### config.mk
export PLATFORM = ihp-sg13g2
export DESIGN_NAME = dec_onehot_n_pipe
export DESIGN_NICKNAME = d
export VERILOG_FILES = /design/src/rtl/dec_pkg.sv /design/src/rtl/dec_skid_buf2.sv /design/src/rtl/dec_onehot_n_pipe.sv
export SDC_FILE = /design/constraint.sdc
export NUM_CORES = 1
export LEC_CHECK = 0
export ABC_AREA = 1
export BUFFER_PORTS_ARGS = -buffer_cell sg13g2_buf_4
export CELL_PAD_IN_SITES_DETAIL_PLACEMENT = 1
export CELL_PAD_IN_SITES_GLOBAL_PLACEMENT = 1
export CORE_MARGIN = 20
export CORE_UTILIZATION = 40
export CTS_BUF_LIST = sg13g2_buf_16
export DETAILED_ROUTE_END_ITERATION = 10
export HOLD_SLACK_MARGIN = 0.15
export PLACE_DENSITY_LB_ADDON = 0.1
export SLEW_MARGIN = 20
export SYNTH_ARGS = -nofsm -noshare
export SYNTH_HDL_FRONTEND = slang
export SYNTH_SLANG_ARGS = --single-unit
### constraint.sdc
create_clock -name clk -period 1.4 [get_ports clk]
set_clock_uncertainty 0.1 [all_clocks]
set_input_delay 0.07 -clock clk [delete_from_list [all_inputs] [get_ports clk]]
set_output_delay 0.07 -clock clk [all_outputs]
set_load 0.02 [all_outputs]
### src/rtl/dec_pkg.sv
// dec_pkg: shared types and helpers for the
// registered active-low one-hot decoder.
package dec_pkg;

    localparam int MAX_SEL_W = 8;
    localparam int MAX_OUT   = 1 << MAX_SEL_W;

    localparam logic [MAX_OUT-1:0] ALL_ONES = '1;

    typedef enum logic [1:0] {
        EMPTY = 2'd0,
        ONE   = 2'd1,
        TWO   = 2'd2
    } buf_state_t;

    // Active-low one-hot of code; all ones when code is out of range.
    function automatic logic [MAX_OUT-1:0] onehot_n(
        input logic [MAX_SEL_W-1:0] code,
        input int                   num_out
    );
        logic [MAX_OUT-1:0] pat;
        pat = ALL_ONES;
        if (int'(code) < num_out) begin
            pat[code] = 1'b0;
        end
        return pat;
    endfunction

endpackage

### src/rtl/dec_skid_buf2.sv
// dec_skid_buf2: two-entry valid/ready buffer.
// in_ready comes only from registered state.
module dec_skid_buf2
    import dec_pkg::*;
#(
    parameter int W = 8
) (
    input  logic         clk,
    input  logic         rst,
    input  logic         in_valid,
    output logic         in_ready,
    input  logic [W-1:0] in_data,
    output logic         out_valid,
    input  logic         out_ready,
    output logic [W-1:0] out_data
);

    buf_state_t   state;
    buf_state_t   state_nxt;
    logic [W-1:0] head;
    logic [W-1:0] tail;
    logic         push;
    logic         pop;
    logic         head_from_in;
    logic         head_from_tail;
    logic         tail_from_in;

    assign push = in_valid & in_ready;
    assign pop  = out_valid & out_ready;

    // State register.
    always_ff @(posedge clk or posedge rst) begin
        if (rst) begin
            state <= EMPTY;
        end else begin
            state <= state_nxt;
        end
    end

    // Next-state logic; push is impossible in TWO.
    always_comb begin
        state_nxt = state;
        unique case (1'b1)
            (state == EMPTY): begin
                if (push) begin
                    state_nxt = ONE;
                end
            end
            (state == ONE): begin
                if (push && !pop) begin
                    state_nxt = TWO;
                end else if (pop && !push) begin
                    state_nxt = EMPTY;
                end
            end
            (state == TWO): begin
                if (pop) begin
                    state_nxt = ONE;
                end
            end
            default: begin
                state_nxt = EMPTY;
            end
        endcase
    end

    // Handshake outputs decoded from the state register.
    always_comb begin
        in_ready  = (state != TWO);
        out_valid = (state != EMPTY);
        out_data  = head;
    end

    // Head is what downstream sees; tail holds the second entry.
    always_comb begin
        head_from_in   = push & ((state == EMPTY) | pop);
        tail_from_in   = push & ~pop & (state == ONE);
        head_from_tail = pop & (state == TWO);
    end

    // Entry storage.
    always_ff @(posedge clk or posedge rst) begin
        if (rst) begin
            head <= '0;
            tail <= '0;
        end else begin
            if (head_from_in) begin
                head <= in_data;
            end else if (head_from_tail) begin
                head <= tail;
            end
            if (tail_from_in) begin
                tail <= in_data;
            end
        end
    end

endmodule

### src/rtl/dec_onehot_n_pipe.sv
// dec_onehot_n_pipe: registered code decoder with
// out-of-range flag, hold mode and error counter.
module dec_onehot_n_pipe #(
    parameter int SEL_W     = 4,
    parameter int NUM_OUT   = 10,
    parameter int OOR_HOLD  = 0,
    parameter int ERR_CNT_W = 8
) (
    input  logic                 clk,
    input  logic                 rst,
    input  logic                 in_valid,
    output logic                 in_ready,
    input  logic [SEL_W-1:0]     in_code,
    output logic                 out_valid,
    input  logic                 out_ready,
    output logic [NUM_OUT-1:0]   out_n,
    output logic                 out_oor,
    output logic [ERR_CNT_W-1:0] err_cnt,
    input  logic                 err_clr
);

    import dec_pkg::*;

    if (SEL_W < 1 || SEL_W > MAX_SEL_W) begin : g_bad_sel_w
        $error("dec_onehot_n_pipe: SEL_W must be 1..8");
    end
    if (NUM_OUT < 2 || NUM_OUT > (1 << SEL_W)) begin : g_bad_num_out
        $error("dec_onehot_n_pipe: NUM_OUT must be 2..2**SEL_W");
    end
    if (ERR_CNT_W < 1) begin : g_bad_err_w
        $error("dec_onehot_n_pipe: ERR_CNT_W must be >= 1");
    end

    localparam int                 DW    = NUM_OUT + 1;
    localparam logic [SEL_W:0]     LIMIT = (SEL_W + 1)'(NUM_OUT);
    localparam logic [ERR_CNT_W-1:0] ERR_ONE = ERR_CNT_W'(1);

    logic               push;
    logic               in_range;
    logic               push_oor;
    logic [NUM_OUT-1:0] dec_pat;
    logic [NUM_OUT-1:0] push_pat;
    logic [NUM_OUT-1:0] last_pat;
    logic [DW-1:0]      buf_data;
    logic               buf_valid;

    assign push     = in_valid & in_ready;
    assign in_range = ({1'b0, in_code} < LIMIT);

    // Decode at push time; out-of-range picks all ones or the held pattern.
    always_comb begin
        dec_pat  = NUM_OUT'(onehot_n(MAX_SEL_W'(in_code), NUM_OUT));
        push_oor = ~in_range;
        if (in_range) begin
            push_pat = dec_pat;
        end else if (OOR_HOLD != 0) begin
            push_pat = last_pat;
        end else begin
            push_pat = '1;
        end
    end

    // Last in-range pattern, used by hold mode.
    always_ff @(posedge clk or posedge rst) begin
        if (rst) begin
            last_pat <= '1;
        end else if (push && in_range) begin
            last_pat <= dec_pat;
        end
    end

    // Saturating error count; a clear never swallows a same-cycle error.
    always_ff @(posedge clk or posedge rst) begin
        if (rst) begin
            err_cnt <= '0;
        end else if (push && push_oor) begin
            if (err_clr) begin
                err_cnt <= ERR_ONE;
            end else if (err_cnt != '1) begin
                err_cnt <= err_cnt + ERR_ONE;
            end
        end else if (err_clr) begin
            err_cnt <= '0;
        end
    end

    dec_skid_buf2 #(
        .W (DW)
    ) u_buf (
        .clk       (clk),
        .rst       (rst),
        .in_valid  (in_valid),
        .in_ready  (in_ready),
        .in_data   ({push_oor, push_pat}),
        .out_valid (buf_valid),
        .out_ready (out_ready),
        .out_data  (buf_data)
    );

    // Idle outputs are forced so stale entries never leak downstream.
    always_comb begin
        out_valid = buf_valid;
        out_n     = buf_valid ? buf_data[NUM_OUT-1:0] : '1;
        out_oor   = buf_valid & buf_data[NUM_OUT];
    end

endmodule
-- Word level (Yosys, flattened, before mapping)
Cells that the tools add are included.
W data, S select, Z words.
- eq/ne operators: 7
- mux-type cells: 16
- bitwise operators: 11
- reductions and logical operators: 13
- magnitude comparators: 4
- add/subtract/negate cells: 1
- operators with widths (operator ; count):
    $mux W8 ; 4
    $mux W10 ; 3
    $mux W11 ; 2
    $not A10 Y10 ; 1
    $lt A4 B9 Y1 const B ; 1
    $add A8 B1 Y8 const B ; 1
    $lt A4 B4 Y1 const B ; 2
    $mux W2 ; 4
    $ne A8 B8 Y1 const B ; 1
    $reduce_bool A2 Y1 ; 4
    $and A1 B1 Y1 ; 7
    $pmux W2 S3 ; 1
    $demux W1 S4 ; 1
    $ge A4 B1 Y1 const B ; 1
    $logic_and A1 B1 Y1 ; 4
    $ne A2 B2 Y1 const B ; 2
    $ne A3 B1 Y1 const B ; 1
    $reduce_and A3 Y1 ; 1
    $eq A2 B1 Y1 const B ; 1
    $eq A2 B2 Y1 const B ; 1
    $logic_not A1 Y1 ; 2
    $logic_not A2 Y1 ; 1
    $ne A2 B1 Y1 const B ; 1
    $not A1 Y1 ; 2
    other kinds (3) ; 3
- input port bits: 9
- word-level logic and storage cells: 56
- bits in registers: 32
- output and inout bits: 21

-- Longest topological paths before layout
Gate-level depths: netlist of run 1.
- word-level depth: 8
- mapped depth: 8
- mapped depth without buffers: 8

-- By module
Synthesis of run 1 repeated with hierarchy kept, for this count alone.
- cell total of the unflattened synthesis: 223
- area, all modules: 3177.0 um^2
- by module, submodules not included (module ; sequential area each (um^2) ; cells an instance ; area an instance (um^2) ; instances):
    dec_skid_buf2 ; 1175.7 ; 138 ; 2142.8 ; 1
    dec_onehot_n_pipe ; 391.9 ; 85 ; 1034.2 ; 1

-- Least setup slack after synthesis of run 1
Ideal clock, no wire load.
- kind: register -> register
- start: register err_cnt[0]
- end: register err_cnt[5]
- cell stages (with the launch flop): 7
- data required time: 1.182 ns
- path slack: 0.341 ns
- arrival: 0.841 ns
- buffers on the path: 0
- cells stage by stage: dfrbpq_1 > nand3_1 > nor3_2 > nand4_1 > nand2_2 > nand2_1 > nand2_1
- cells in the longest elaborated chain, start to end: 4
- elaborated cells between the ends (all ways): 7
- classes of those cells: add/sub: 1; eq/ne: 1; mux: 3; reduce/logical: 2
- ends and longest elaborated chain (item ; line ; source):
    start: declaration ; dec_onehot_n_pipe.sv:18 ; output logic [ERR_CNT_W-1:0] err_cnt,
    start signal: assignment ; dec_onehot_n_pipe.sv:80 ; err_cnt <= err_cnt + ERR_ONE;
    $add A8 B1 Y8 ; dec_onehot_n_pipe.sv:80 ;
    $mux W8 ; dec_onehot_n_pipe.sv:79 ; end else if (err_cnt != '1) begin
    $mux W8 ; dec_onehot_n_pipe.sv:77 ; if (err_clr) begin
    $mux W8 ; dec_onehot_n_pipe.sv:76 ; end else if (push && push_oor) begin
Parallel ways exist; a longest one is shown, timed or not. The select of a mux whose other input is x is not followed.
A chain may end at the register's enable or synchronous reset.

-- Worst setup path in the final report of run 1
- start: input port in_code[3]
- end: register u_buf.head[7], in the netlist u_buf.out_data[7]
- cells in the longest elaborated chain, start to end: 8
- elaborated cells between the ends (all ways): 11
- classes of those cells: order compare: 4; mux: 5; bitwise: 1; reduce/logical: 1
- ends and longest elaborated chain (item ; line ; source):
    start: declaration ; dec_onehot_n_pipe.sv:13 ; input logic [SEL_W-1:0] in_code,
    $lt A4 B9 Y1 (implied by the code) / $ge A4 B1 Y1 (equally long branches) ; dec_pkg.sv:24 ; pat[code] = 1'b0;
    $logic_and A1 B1 Y1 (implied by the code) ; dec_pkg.sv:24 ;
    $mux W1 (implied by the code) ; dec_pkg.sv:24 ;
    $demux W1 S4 ; dec_pkg.sv:24 ;
    $not A10 Y10 (no line) ; - ;
    $mux W10 ; dec_pkg.sv:23 ; if (int'(code) < num_out) begin
    $mux W10 (*) ; dec_onehot_n_pipe.sv:54 ; if (in_range) begin
    $mux W11 (*) ; dec_skid_buf2.sv:87 ; if (head_from_in) begin
    end signal: assignment ; dec_skid_buf2.sv:88 ; head <= in_data;
    end signal: assignment ; dec_skid_buf2.sv:90 ; head <= tail;
    end: declaration ; dec_skid_buf2.sv:20 ; logic [W-1:0] head;
Every way passes the cells marked *; elsewhere a longest branch is shown, timed or not.

==> results of run 1 <==
[layout by cell type (no fill, tap or decap), types with 2 or more instances in the layout]
| master | count |
|---|---|
| a21o_1 | 2 |
| a21oi_1 | 2 |
| a22oi_1 | 11 |
| buf_1 | 7 |
| buf_16 | 9 |
| buf_2 | 4 |
| buf_4 | 29 |
| dfrbpq_1 | 32 |
| dlygate4sd3_1 | 7 |
| inv_1 | 24 |
| inv_2 | 2 |
| mux2_1 | 11 |
| nand2_1 | 33 |
| nand2b_1 | 5 |
| nand3_1 | 16 |
| nand4_1 | 3 |
| nor2_1 | 7 |
| nor2_2 | 2 |
| o21ai_1 | 12 |
[power by group]
part           switching [mW]  internal, mW
clock network           0.322         0.931
registers              0.0749          1.58
logic                   0.456         0.402
total                   0.852          2.92
[worst max-delay path: stages]
cell and delay, ps:
dlygate4sd3_1 360, buf_4 90, nor2_2 90, nand3_1 80, dlygate4sd3_1 410, a22oi_1 110
o21ai_1 60
[metal layers]
metal	wire (um)	track usage [%]	vias to the layer above
Metal1	-	-	706
Metal2	2870	12.6	586
Metal3	2600	8.61	0
Metal4	0	0	0
Metal5	0	0	-
[worst min path at each step]
stage / start / to / slack, ps / depth (start not counted)
after floorplan: err_clr / err_cnt[7] / 120 / 3
after global placement: err_cnt[3] / err_cnt[3] / 190 / 2
after detailed placement: u_buf.out_data[0] / u_buf.out_data[0] / 200 / 2
after CTS: in_code[2] / u_buf.tail[0] / 150 / 4
after global routing: in_code[2] / u_buf.tail[0] / 180 / 4
final: in_code[2] / u_buf.tail[0] / 160 / 4
[cell type report]
class	instances	area (um2)
Fill cell	430	2830
Sequential cell	32	1570
Multi-Input combinational cell	111	1090
Timing Repair Buffer	47	622
Clock buffer	9	408
Inverter	26	145
[sequential cells by signal, indices dropped and copies added (netlist names)]
signal / cells
err_cnt: 8
u_buf.out_data: 11
u_buf.tail: 11
u_buf.state: 2
[through the flow]
stage                     cells  utilization (%)  area [um2]  power (mW)  worst slack, ps
final                       225             57.5        3840        3.77             73.3
after global routing        225             57.5        3840        3.94             3.50
after CTS                   225             57.5        3830        3.81             42.1
after detailed placement    209             49.6        3310        2.53              173
after global placement      209             49.6        3310        2.50              243
after floorplan             174                -        2850        2.15              341
[kinds of logic (layout without fill, tap and decap cells)]
family / count (synthesis) / count (layout) / share of synthesized area, %
DFF: 32 / 32 / 55.0
muxes: 11 / 11 / 7.01
AOI/OAI and AO/OA: 27 / 27 / 9.54
and+or+nand+nor: 71 / 71 / 20.6
buffers and inverters: 31 / 82 / 6.75
xor gates and xnor gates: 2 / 2 / 1.02
[timing repair]
item	in CTS	in global routing
hold endpoints to repair	29	0
setup buffers	0	0
endpoints found under the setup margin	0	2
hold buffers	7	0
gates resized for setup	0	1
==> reports/summary.txt, run 1 <==
beginning of the critical path - in_code[3]
minimum clock period - 1330 ps
CP Launch Type - input pin
row count - 21
outcome - finished, final reports clean
Crit Path Category - in2reg
Routed Antenna Nets - 0
flops & latches, synth - 32
Ant. Diodes - 0
Fin Hold WS - 159 ps
r2r startpoint - u_buf.state[0]
worst vdd ir - 0.00809 V
Initial Util - 42.7%
# clock sinks - 32
H-tree depth - 3
DR vias - 1292
worst r2r path cells - 5
Placer Congestion - 0.474
synthesized area - 2850 um2
sequential fraction of the synthesis area - 55.0%
Clock Path Buffers - 2
CORE AREA - 6670 um2
die span in x - 124 um
worst-skew pair later-pin latency - 160 ps
initial antenna violation count - 0
post-synth top area cell - dfrbpq_1
CTS Buf Count - 9
Setup TNS - 0 ps
GRT Overall Usage - 5.19%
first-pass GRT wire length - 8900 um
n_taps - 0
area grow syn2layout - 34.6%
most frequent cells after synthesis - 33 x nand2_1, 32 x dfrbpq_1, 24 x inv_1
Synth Warn # - 1
syn avg cell area - 16.4 um2
root buf cell - buf_16
CP Max Fanout - 5
Worst Max-Slew Pin Slew - 243 ps
DRC errors left - 0
GRT overflow - 0
pin count of the biggest net entering global routing - 9
Power Density - 982 nW/um2
clk slew on worst S/H paths - 20 ps
worst reg-to-reg setup slack - 170 ps
Post-synth top flop - dfrbpq_1
vias in the first global route - 1442
crit path to - u_buf.out_data[7]
crit path DAT - 1270 ps
Slew Limit Headroom - 90.3%
HPWL after detailed placement - 4210 um
Ports - 30
Synth Instances - 174
fin nets - 236
Leak - 187 nW
Via density - 5.74
Worst EP required - 1340 ps
Synth area leaders - dfrbpq_1 55%, nand2_1 8.4%, mux2_1 7.0%, nand3_1 5.1%, inv_1 4.6%
fin crit share - 94.8%
CTS tree - built
Initial DRC Count - 32
Worst setup EP type - flop
DIE AREA - 15500 um2
Synth top area share - 55.0%
Die Y - 124 um
# port buffers - 29
unrepaired setup endpoints after global routing - no
share of cells above drive strength 1 - 21.8%
routed len/inst - 24.3 um
Slew Viols, Final - 0
first-pass detailed-route iteration total - 3
Min-Delay Path Class - in2reg
Yosys cell types - 24
Max Clk Rate - 0.754 GHz
Final Hold Vio Count - 0
Max-Cap Viols - 0
reg-to-reg critical path endpoint - u_buf.tail[3]
most frequent cell after synthesis - nand2_1
final setup vio count - 0
Post-Route WL - 5470 um
pins over their fanout limit - 0
syn nets - 183
No activity file was read; power rests on OpenSTA's default activity.
==> run 2, diff against run 1 <==
SYNTH_HIERARCHICAL = 1   (was unset)
==> reports/summary.txt, run 2 <==
wire length on Metal2 - 3180 um (+11%)
Slew Viols, Final - 0 (unchanged)
XOR/XNOR Fraction of Synth Area - 0% (-1.0 points)
Metal4 wire len - 22 um (+22 um)
GRT Overall Usage - 5.35% (+0.15 points)
minimum clock period - 1320 ps (-11.5 ps)
commonest non-fill, non-tap cell in the layout - nand2_1
worst vdd ir - 0.00521 V (-36%)
Multi-input gate area - 1350 um2 (+24%)
Worst Max-Slew Pin Slew - 228 ps (-15.2 ps)
Ports - 30 (unchanged)
outcome - finished, final reports clean
Reg power frac - 47.5% (+3.5 points)
initial antenna violation count - 0 (unchanged)
CP Launch Type - input pin
synthesized area - 3180 um2 (+12%)
Worst setup EP type - flop
Layout fillers - 499 (+16%)
Leak - 207 nW (+11%)
Yosys cell types - 24 (unchanged)
Final Hold Vio Count - 0 (unchanged)
Critical-path top delay cell - dlygate4sd3_1
sw power - 0.641 mW (-25%)
Min-Delay Path Class - in2async
routed len/inst - 22.2 um (-8.5%)
CTS Buf Count - 9 (unchanged)
Max-Cap Viols - 0 (unchanged)
n_taps - 0 (unchanged)
Synth Instances - 223 (+28%)
vias in the first global route - 1654 (+15%)
first-pass detailed-route iteration total - 4 (+1)
fin nets - 284 (+20%)
crit path DAT - 1250 ps (-20 ps)
Ant. Diodes - 0 (unchanged)
pins over their fanout limit - 0 (unchanged)
CTS tree - built
Synth area leaders - dfrbpq_1 49%, nand3_1 11%, nand2_1 10%, o21ai_1 4.3%, inv_1 3.9%
DIE AREA - 16700 um2 (+7.7%)
simple-gate portion of the synthesized area - 37.1% (+16 points)
Synth Warn # - 4 (+3)
unrepaired setup endpoints after global routing - no
H-tree depth - 3 (unchanged)
row count - 22 (+4.8%)
largest family of logic cells by synthesized area - simple AND/OR/NAND/NOR gates
first-pass GRT wire length - 9860 um (+11%)
Post-synth top flop - dfrbpq_1
area fraction in compound gates after synthesis - 5.43% (-4.1 points)
share of cells above drive strength 1 - 19.4% (-2.4 points)
fin crit share - 93.9% (-0.82 points)
Buf+Inv Stages, Crit Path - 5 (+2)
GRT overflow - 0 (unchanged)
# Post-CTS Setup Buffers - 0 (unchanged)
highest-count cells in the layout ignoring fill and taps - 45 x nand2_1, 39 x nand3_1, 32 x dfrbpq_1
worst-skew pair later-pin latency - 160 ps (about the same)
Routed Antenna Nets - 0 (unchanged)
root buf cell - buf_16
clk slew on worst S/H paths - 20 ps (about the same)
Post-Route WL - 6070 um (+11%)
sequential cell area - 1570 um2 (unchanged)
Via density - 5.67 (-1.3%)
Initial Util - 43.0% (+0.30 points)
CP Max Fanout - 8 (+3)
flops & latches, synth - 32 (unchanged)
syn nets - 232 (+27%)
delay-heaviest family, CP - buffers and inverters
Die Y - 129 um (+3.8%)
Max Clk Rate - 0.760 GHz (+0.88%)
Metal3 wire length - 2870 um (+10%)
Comb power frac - 14.5% (-8.3 points)
Power Density - 797 nW/um2 (-19%)
# clock sinks - 32 (unchanged)
clock network power share - 38.0% (+4.8 points)
HPWL after detailed placement - 4670 um (+11%)
final setup vio count - 0 (unchanged)
Core Util, Final - 55.9% (-1.6 points)
Initial DRC Count - 55 (+72%)
Clock Path Buffers - 2 (unchanged)
area grow syn2layout - 29.9%
Critical Path, Cell by Cell - dlygate4sd3_1 -> buf_4 -> inv_2 -> nand2_2 -> inv_2 -> nand2b_2 -> o21ai_1 -> dlygate4sd3_1
Worst EP required - 1340 ps (about the same)
Crit Path Category - in2reg
CP max stage delay - 380 ps (-30 ps)
CORE AREA - 7380 um2 (+11%)
post-synthesis mux area share - 0% (-7.0 points)
most frequent cells after synthesis - 45 x nand2_1, 39 x nand3_1, 32 x dfrbpq_1
Placer Congestion - 0.495 (+4.4%)
syn avg cell area - 14.2 um2 (-13%)
switching share of total power - 19.5% (-3.1 points)
Slew Limit Headroom - 90.9% (+0.61 points)
cts repair resizes - 0 (unchanged)
Tot Pwr - 3.29 mW (-13%)
# port buffers - 29 (unchanged)
Synth top area share - 49.3% (-5.7 points)
sequential fraction of the synthesis area - 49.3% (-5.7 points)
pin count of the biggest net entering global routing - 9 (unchanged)
Setup TNS - 0 ps (unchanged)
die span in x - 129 um (+3.8%)
Internal - 2.65 mW (-9.1%)
DRC errors left - 0 (unchanged)
post-synth top area cell - dfrbpq_1
DR vias - 1547 (+20%)
most frequent cell after synthesis - nand2_1
==> run 2: repair_timing <==
item / 4_1_cts / 5_1_grt
endpoints found under the hold margin: 22 / 0
endpoints found under the setup margin: 0 / 0
hold buffers: 7 / 0
==> run 2: cell type report <==
| cell class | instances | area share [%] |
|---|---|---|
| multi-input cells | 154 | 32.7 |
| inverters | 28 | 4.00 |
| clock buffers | 9 | 9.89 |
| flip-flops and latches | 32 | 38.0 |
| repair buffers | 50 | 15.4 |
==> run 2: per-layer routing <==
layer / share of wire, % / track usage (%) / up-vias
Metal3: 47 / 8.78 / 10
Metal4: 0.36 / 0 / 0
Metal2: 52 / 13.1 / 693
Metal5: 0 / 0 / -
Metal1: - / - / 844
==> run 2: path summary, 6_finish.rpt <==
path / from / endpoint / slack (ps) / cells after the start
worst max register to register: err_cnt[0] / err_cnt[4] / 250 / 6
min in group clk: in_code[2] / u_buf/tail[10] / 180 / 5
worst min register to register: u_buf/tail[5] / u_buf/tail[5] / 190 / 2
worst max-delay path: out_ready / u_buf/state[1] / 80 / 8
max in group asynchronous: rst / u_buf/out_data[5] / 770 / 3
worst min-delay path: rst / u_buf/tail[9] / 160 / 2
==> run 2: logic make-up (layout without fill, tap and decap cells) <==
family / Yosys count / count (layout)
buf+inv: 37 / 87
flops: 32 / 32
compound gates: 18 / 18
simple gates: 136 / 136
==> run 2: through the flow <==
stage / setup slack, ps / hold slack (ps) / std cells / cell area [um2]
2_1_floorplan: 314 / 118 / 223 / 3180
3_3_place_gp: 262 / 169 / 257 / 3610
3_5_place_dp: 266 / 167 / 257 / 3610
4_1_cts: 114 / 156 / 273 / 4130
5_1_grt: 40.1 / 177 / 273 / 4130
6_report: 84.8 / 163 / 273 / 4130
==> run 2: power groups by stage <==
stage	Sequential, mW	Combinational (mW)	Clock (mW)
floorplan	1.55	0.293	0
global placement	1.57	0.457	0
detailed placement	1.57	0.466	0
CTS	1.56	0.485	1.26
global route	1.58	0.529	1.30
finish	1.56	0.476	1.25
==> run 3, diff against run 2 <==
ABC_AREA = unset   (was 1)
clock period = 1.6 ns   (was 1.4 ns; I/O delays follow)
==> reports/summary.txt, run 3 <==
Die Y - 125 um (-2.9%)
hold depth - 2
Core Util, Final - 58.1% (+2.2 points)
vias in the first global route - 1425 (-14%)
Fin Hold WS - 193 ps (+29.9 ps)
Global Route Metal3 Usage - 7.30% (-1.5 points)
Final Worst Setup Slack - 161 ps (+76.4 ps)
final setup vio count - 0 (unchanged)
Max Clk Rate - 0.695 GHz
Placer Congestion - 0.497 (+0.38%)
HPWL after detailed placement - 4400 um (-5.7%)
unrepaired setup endpoints after global routing - no
syn nets - 175 (-25%)
Worst Hold Launch - u_buf/out_data[5]
Post-synth top flop - dfrbpq_1
worst vdd ir - 0.00594 V (+14%)
row count - 21 (-4.5%)
post-synth top area cell - dfrbpq_1
pin count of the biggest net entering global routing - 9 (unchanged)
busiest grt layer - Metal2
clk slew on worst S/H paths - 20 ps (about the same)
minimum clock period - 1440 ps
worst-skew pair later-pin latency - 160 ps (about the same)
r2r startpoint - u_buf/state[1]
Initial Util - 43.2% (+0.21 points)
placed insts - 200 (-22%)
Max-Cap Viols - 0 (unchanged)
Routed Antenna Nets - 0 (unchanged)
Yosys cell types - 29 (+21%)
Post-Layout Cell Count - 219 (-20%)
Clock Path Buffers - 2 (unchanged)
Slew Viols, Final - 0 (unchanged)
worst r2r path cells - 5 (-1)
# port buffers - 29 (unchanged)
CP Max Fanout - 5 (-3)
CTS tree - built
pre-CTS WS - 336 ps (+70.8 ps)
outcome - finished, final reports clean
Slew Limit Headroom - 87.7% (-3.2 points)
fin nets - 230 (-19%)
sequential cell area - 1570 um2 (unchanged)
synthesized area - 2920 um2 (-8.2%)
hold_buf cts - 10 (+3)
die span in x - 125 um (-2.9%)
fin crit share - 89.9%
pins over their fanout limit - 0 (unchanged)
# clock sinks - 32 (unchanged)
syn avg cell area - 17.6 um2 (+23%)
Layout fillers - 423 (-15%)
Worst setup EP type - flop
Metal4 Track Usage GR - 0% (unchanged)
Worst EP required - 1530 ps (+190 ps)
# Post-CTS Setup Buffers - 0 (unchanged)
most frequent cell after synthesis - dfrbpq_1
flops & latches, synth - 32 (unchanged)
first-pass detailed-route iteration total - 4 (unchanged)
sequential fraction of the synthesis area - 53.8% (+4.4 points)
cts repair resizes - 0 (unchanged)
Ports - 30 (unchanged)
Synth Warn # - 4 (unchanged)
routed len/inst - 26.2 um (+18%)
commonest non-fill, non-tap cell in the layout - dfrbpq_1
Min-Delay Path Class - reg2reg
highest-count cells in the layout ignoring fill and taps - 32 x dfrbpq_1, 30 x buf_4, 19 x inv_1
Initial DRC Count - 46 (-16%)
Crit Path Category - in2reg
Synth Instances - 166 (-26%)
root buf cell - buf_16
Multi-input gate area - 1170 um2 (-13%)
Leak - 188 nW (-9.3%)
reg-to-reg critical path endpoint - u_buf/out_data[10]
initial antenna violation count - 0 (unchanged)
DRC errors left - 0 (unchanged)
Final Hold Vio Count - 0 (unchanged)
most frequent cells after synthesis - 32 x dfrbpq_1, 19 x inv_1, 16 x o21ai_1
Synth area leaders - dfrbpq_1 54%, mux2_1 6.8%, o21ai_1 5.0%, nand2b_1 4.4%, a22oi_1 4.1%
GRT overflow - 0 (unchanged)
Synth top area share - 53.8% (+4.4 points)
first-pass GRT wire length - 9240 um (-6.3%)
Power Density - 720 nW/um2 (-9.7%)
n_taps - 0 (unchanged)
DIE AREA - 15700 um2 (-5.7%)
worst reg-to-reg setup slack - 340 ps (+90 ps)
CORE AREA - 6740 um2 (-8.7%)
Setup TNS - 0 ps (unchanged)
CTS Buf Count - 9 (unchanged)
share of cells above drive strength 1 - 22.4% (+3.0 points)
GRT Overall Usage - 5.37% (+0.024 points)
Metal2 usage - 15.2% (+2.1 points)
H-tree depth - 3 (unchanged)
crit path DAT - 1370 ps (+120 ps)
Worst Max-Slew Pin Slew - 308 ps (+80.1 ps)
Post-Route WL - 5740 um (-5.4%)
Worst Hold End - u_buf/out_data[5]
Ant. Diodes - 0 (unchanged)
area grow syn2layout - 34.3%
CP Launch Type - input pin
DR vias - 1341 (-13%)
Via density - 6.12 (+8.1%)
==> run 3: critical path: stages <==
cell	delay [ps]
dlygate4sd3_1	360
buf_4	90
nor2_1	150
nand3_1	120
dlygate4sd3_1	410
a22oi_1	110
o21ai_1	60
==> run 3: worst max path at each step <==
stage / cells past startpoint / slack (ps) / start / endpoint
detailed placement: 5 / 340 / u_buf/state[1] / u_buf/out_data[10]
finish: 7 / 160 / in_code[3] / u_buf/out_data[6]
floorplan: 5 / 470 / u_buf/state[0] / err_cnt[6]
CTS: 7 / 170 / in_code[0] / u_buf/out_data[6]
global route: 7 / 90 / in_code[3] / u_buf/out_data[6]
global placement: 5 / 420 / u_buf/state[0] / err_cnt[6]
==> run 3: final cells by class <==
class	count	area share, %
Clock buffer	9	10.4
Inverter	19	2.64
Multi-Input combinational cell	110	29.9
Sequential cell	32	40.0
Timing Repair Buffer	49	17.0
==> run 3: where the power goes <==
| group | internal [mW] | total (mW) | switching, mW |
|---|---|---|---|
| Sequential | 1.24 | 1.29 | 0.0493 |
| Clock | 0.814 | 1.08 | 0.271 |
| Combinational | 0.226 | 0.443 | 0.217 |
==> run 3: logic make-up after synthesis <==
logic type             Yosys count  synth area share (%)
and+or+nand+nor                 65                  21.0
AOI/OAI and AO/OA               32                  11.0
DFF                             32                  53.8
buffers and inverters           24                  6.04
muxes                           13                  8.22
==> run 3: per-layer routing <==
metal	wire, um	vias up
Metal5	0	-
Metal4	46	0
Metal3	2150	12
Metal2	3550	632
Metal1	-	697
==> run 3: per-stage QoR <==
stage	power [mW]	instance area, um2
2_1_floorplan	1.55	2920
3_3_place_gp	1.72	3340
3_5_place_dp	1.73	3340
4_1_cts	2.84	3920
5_1_grt	2.92	3920
6_report	2.82	3920
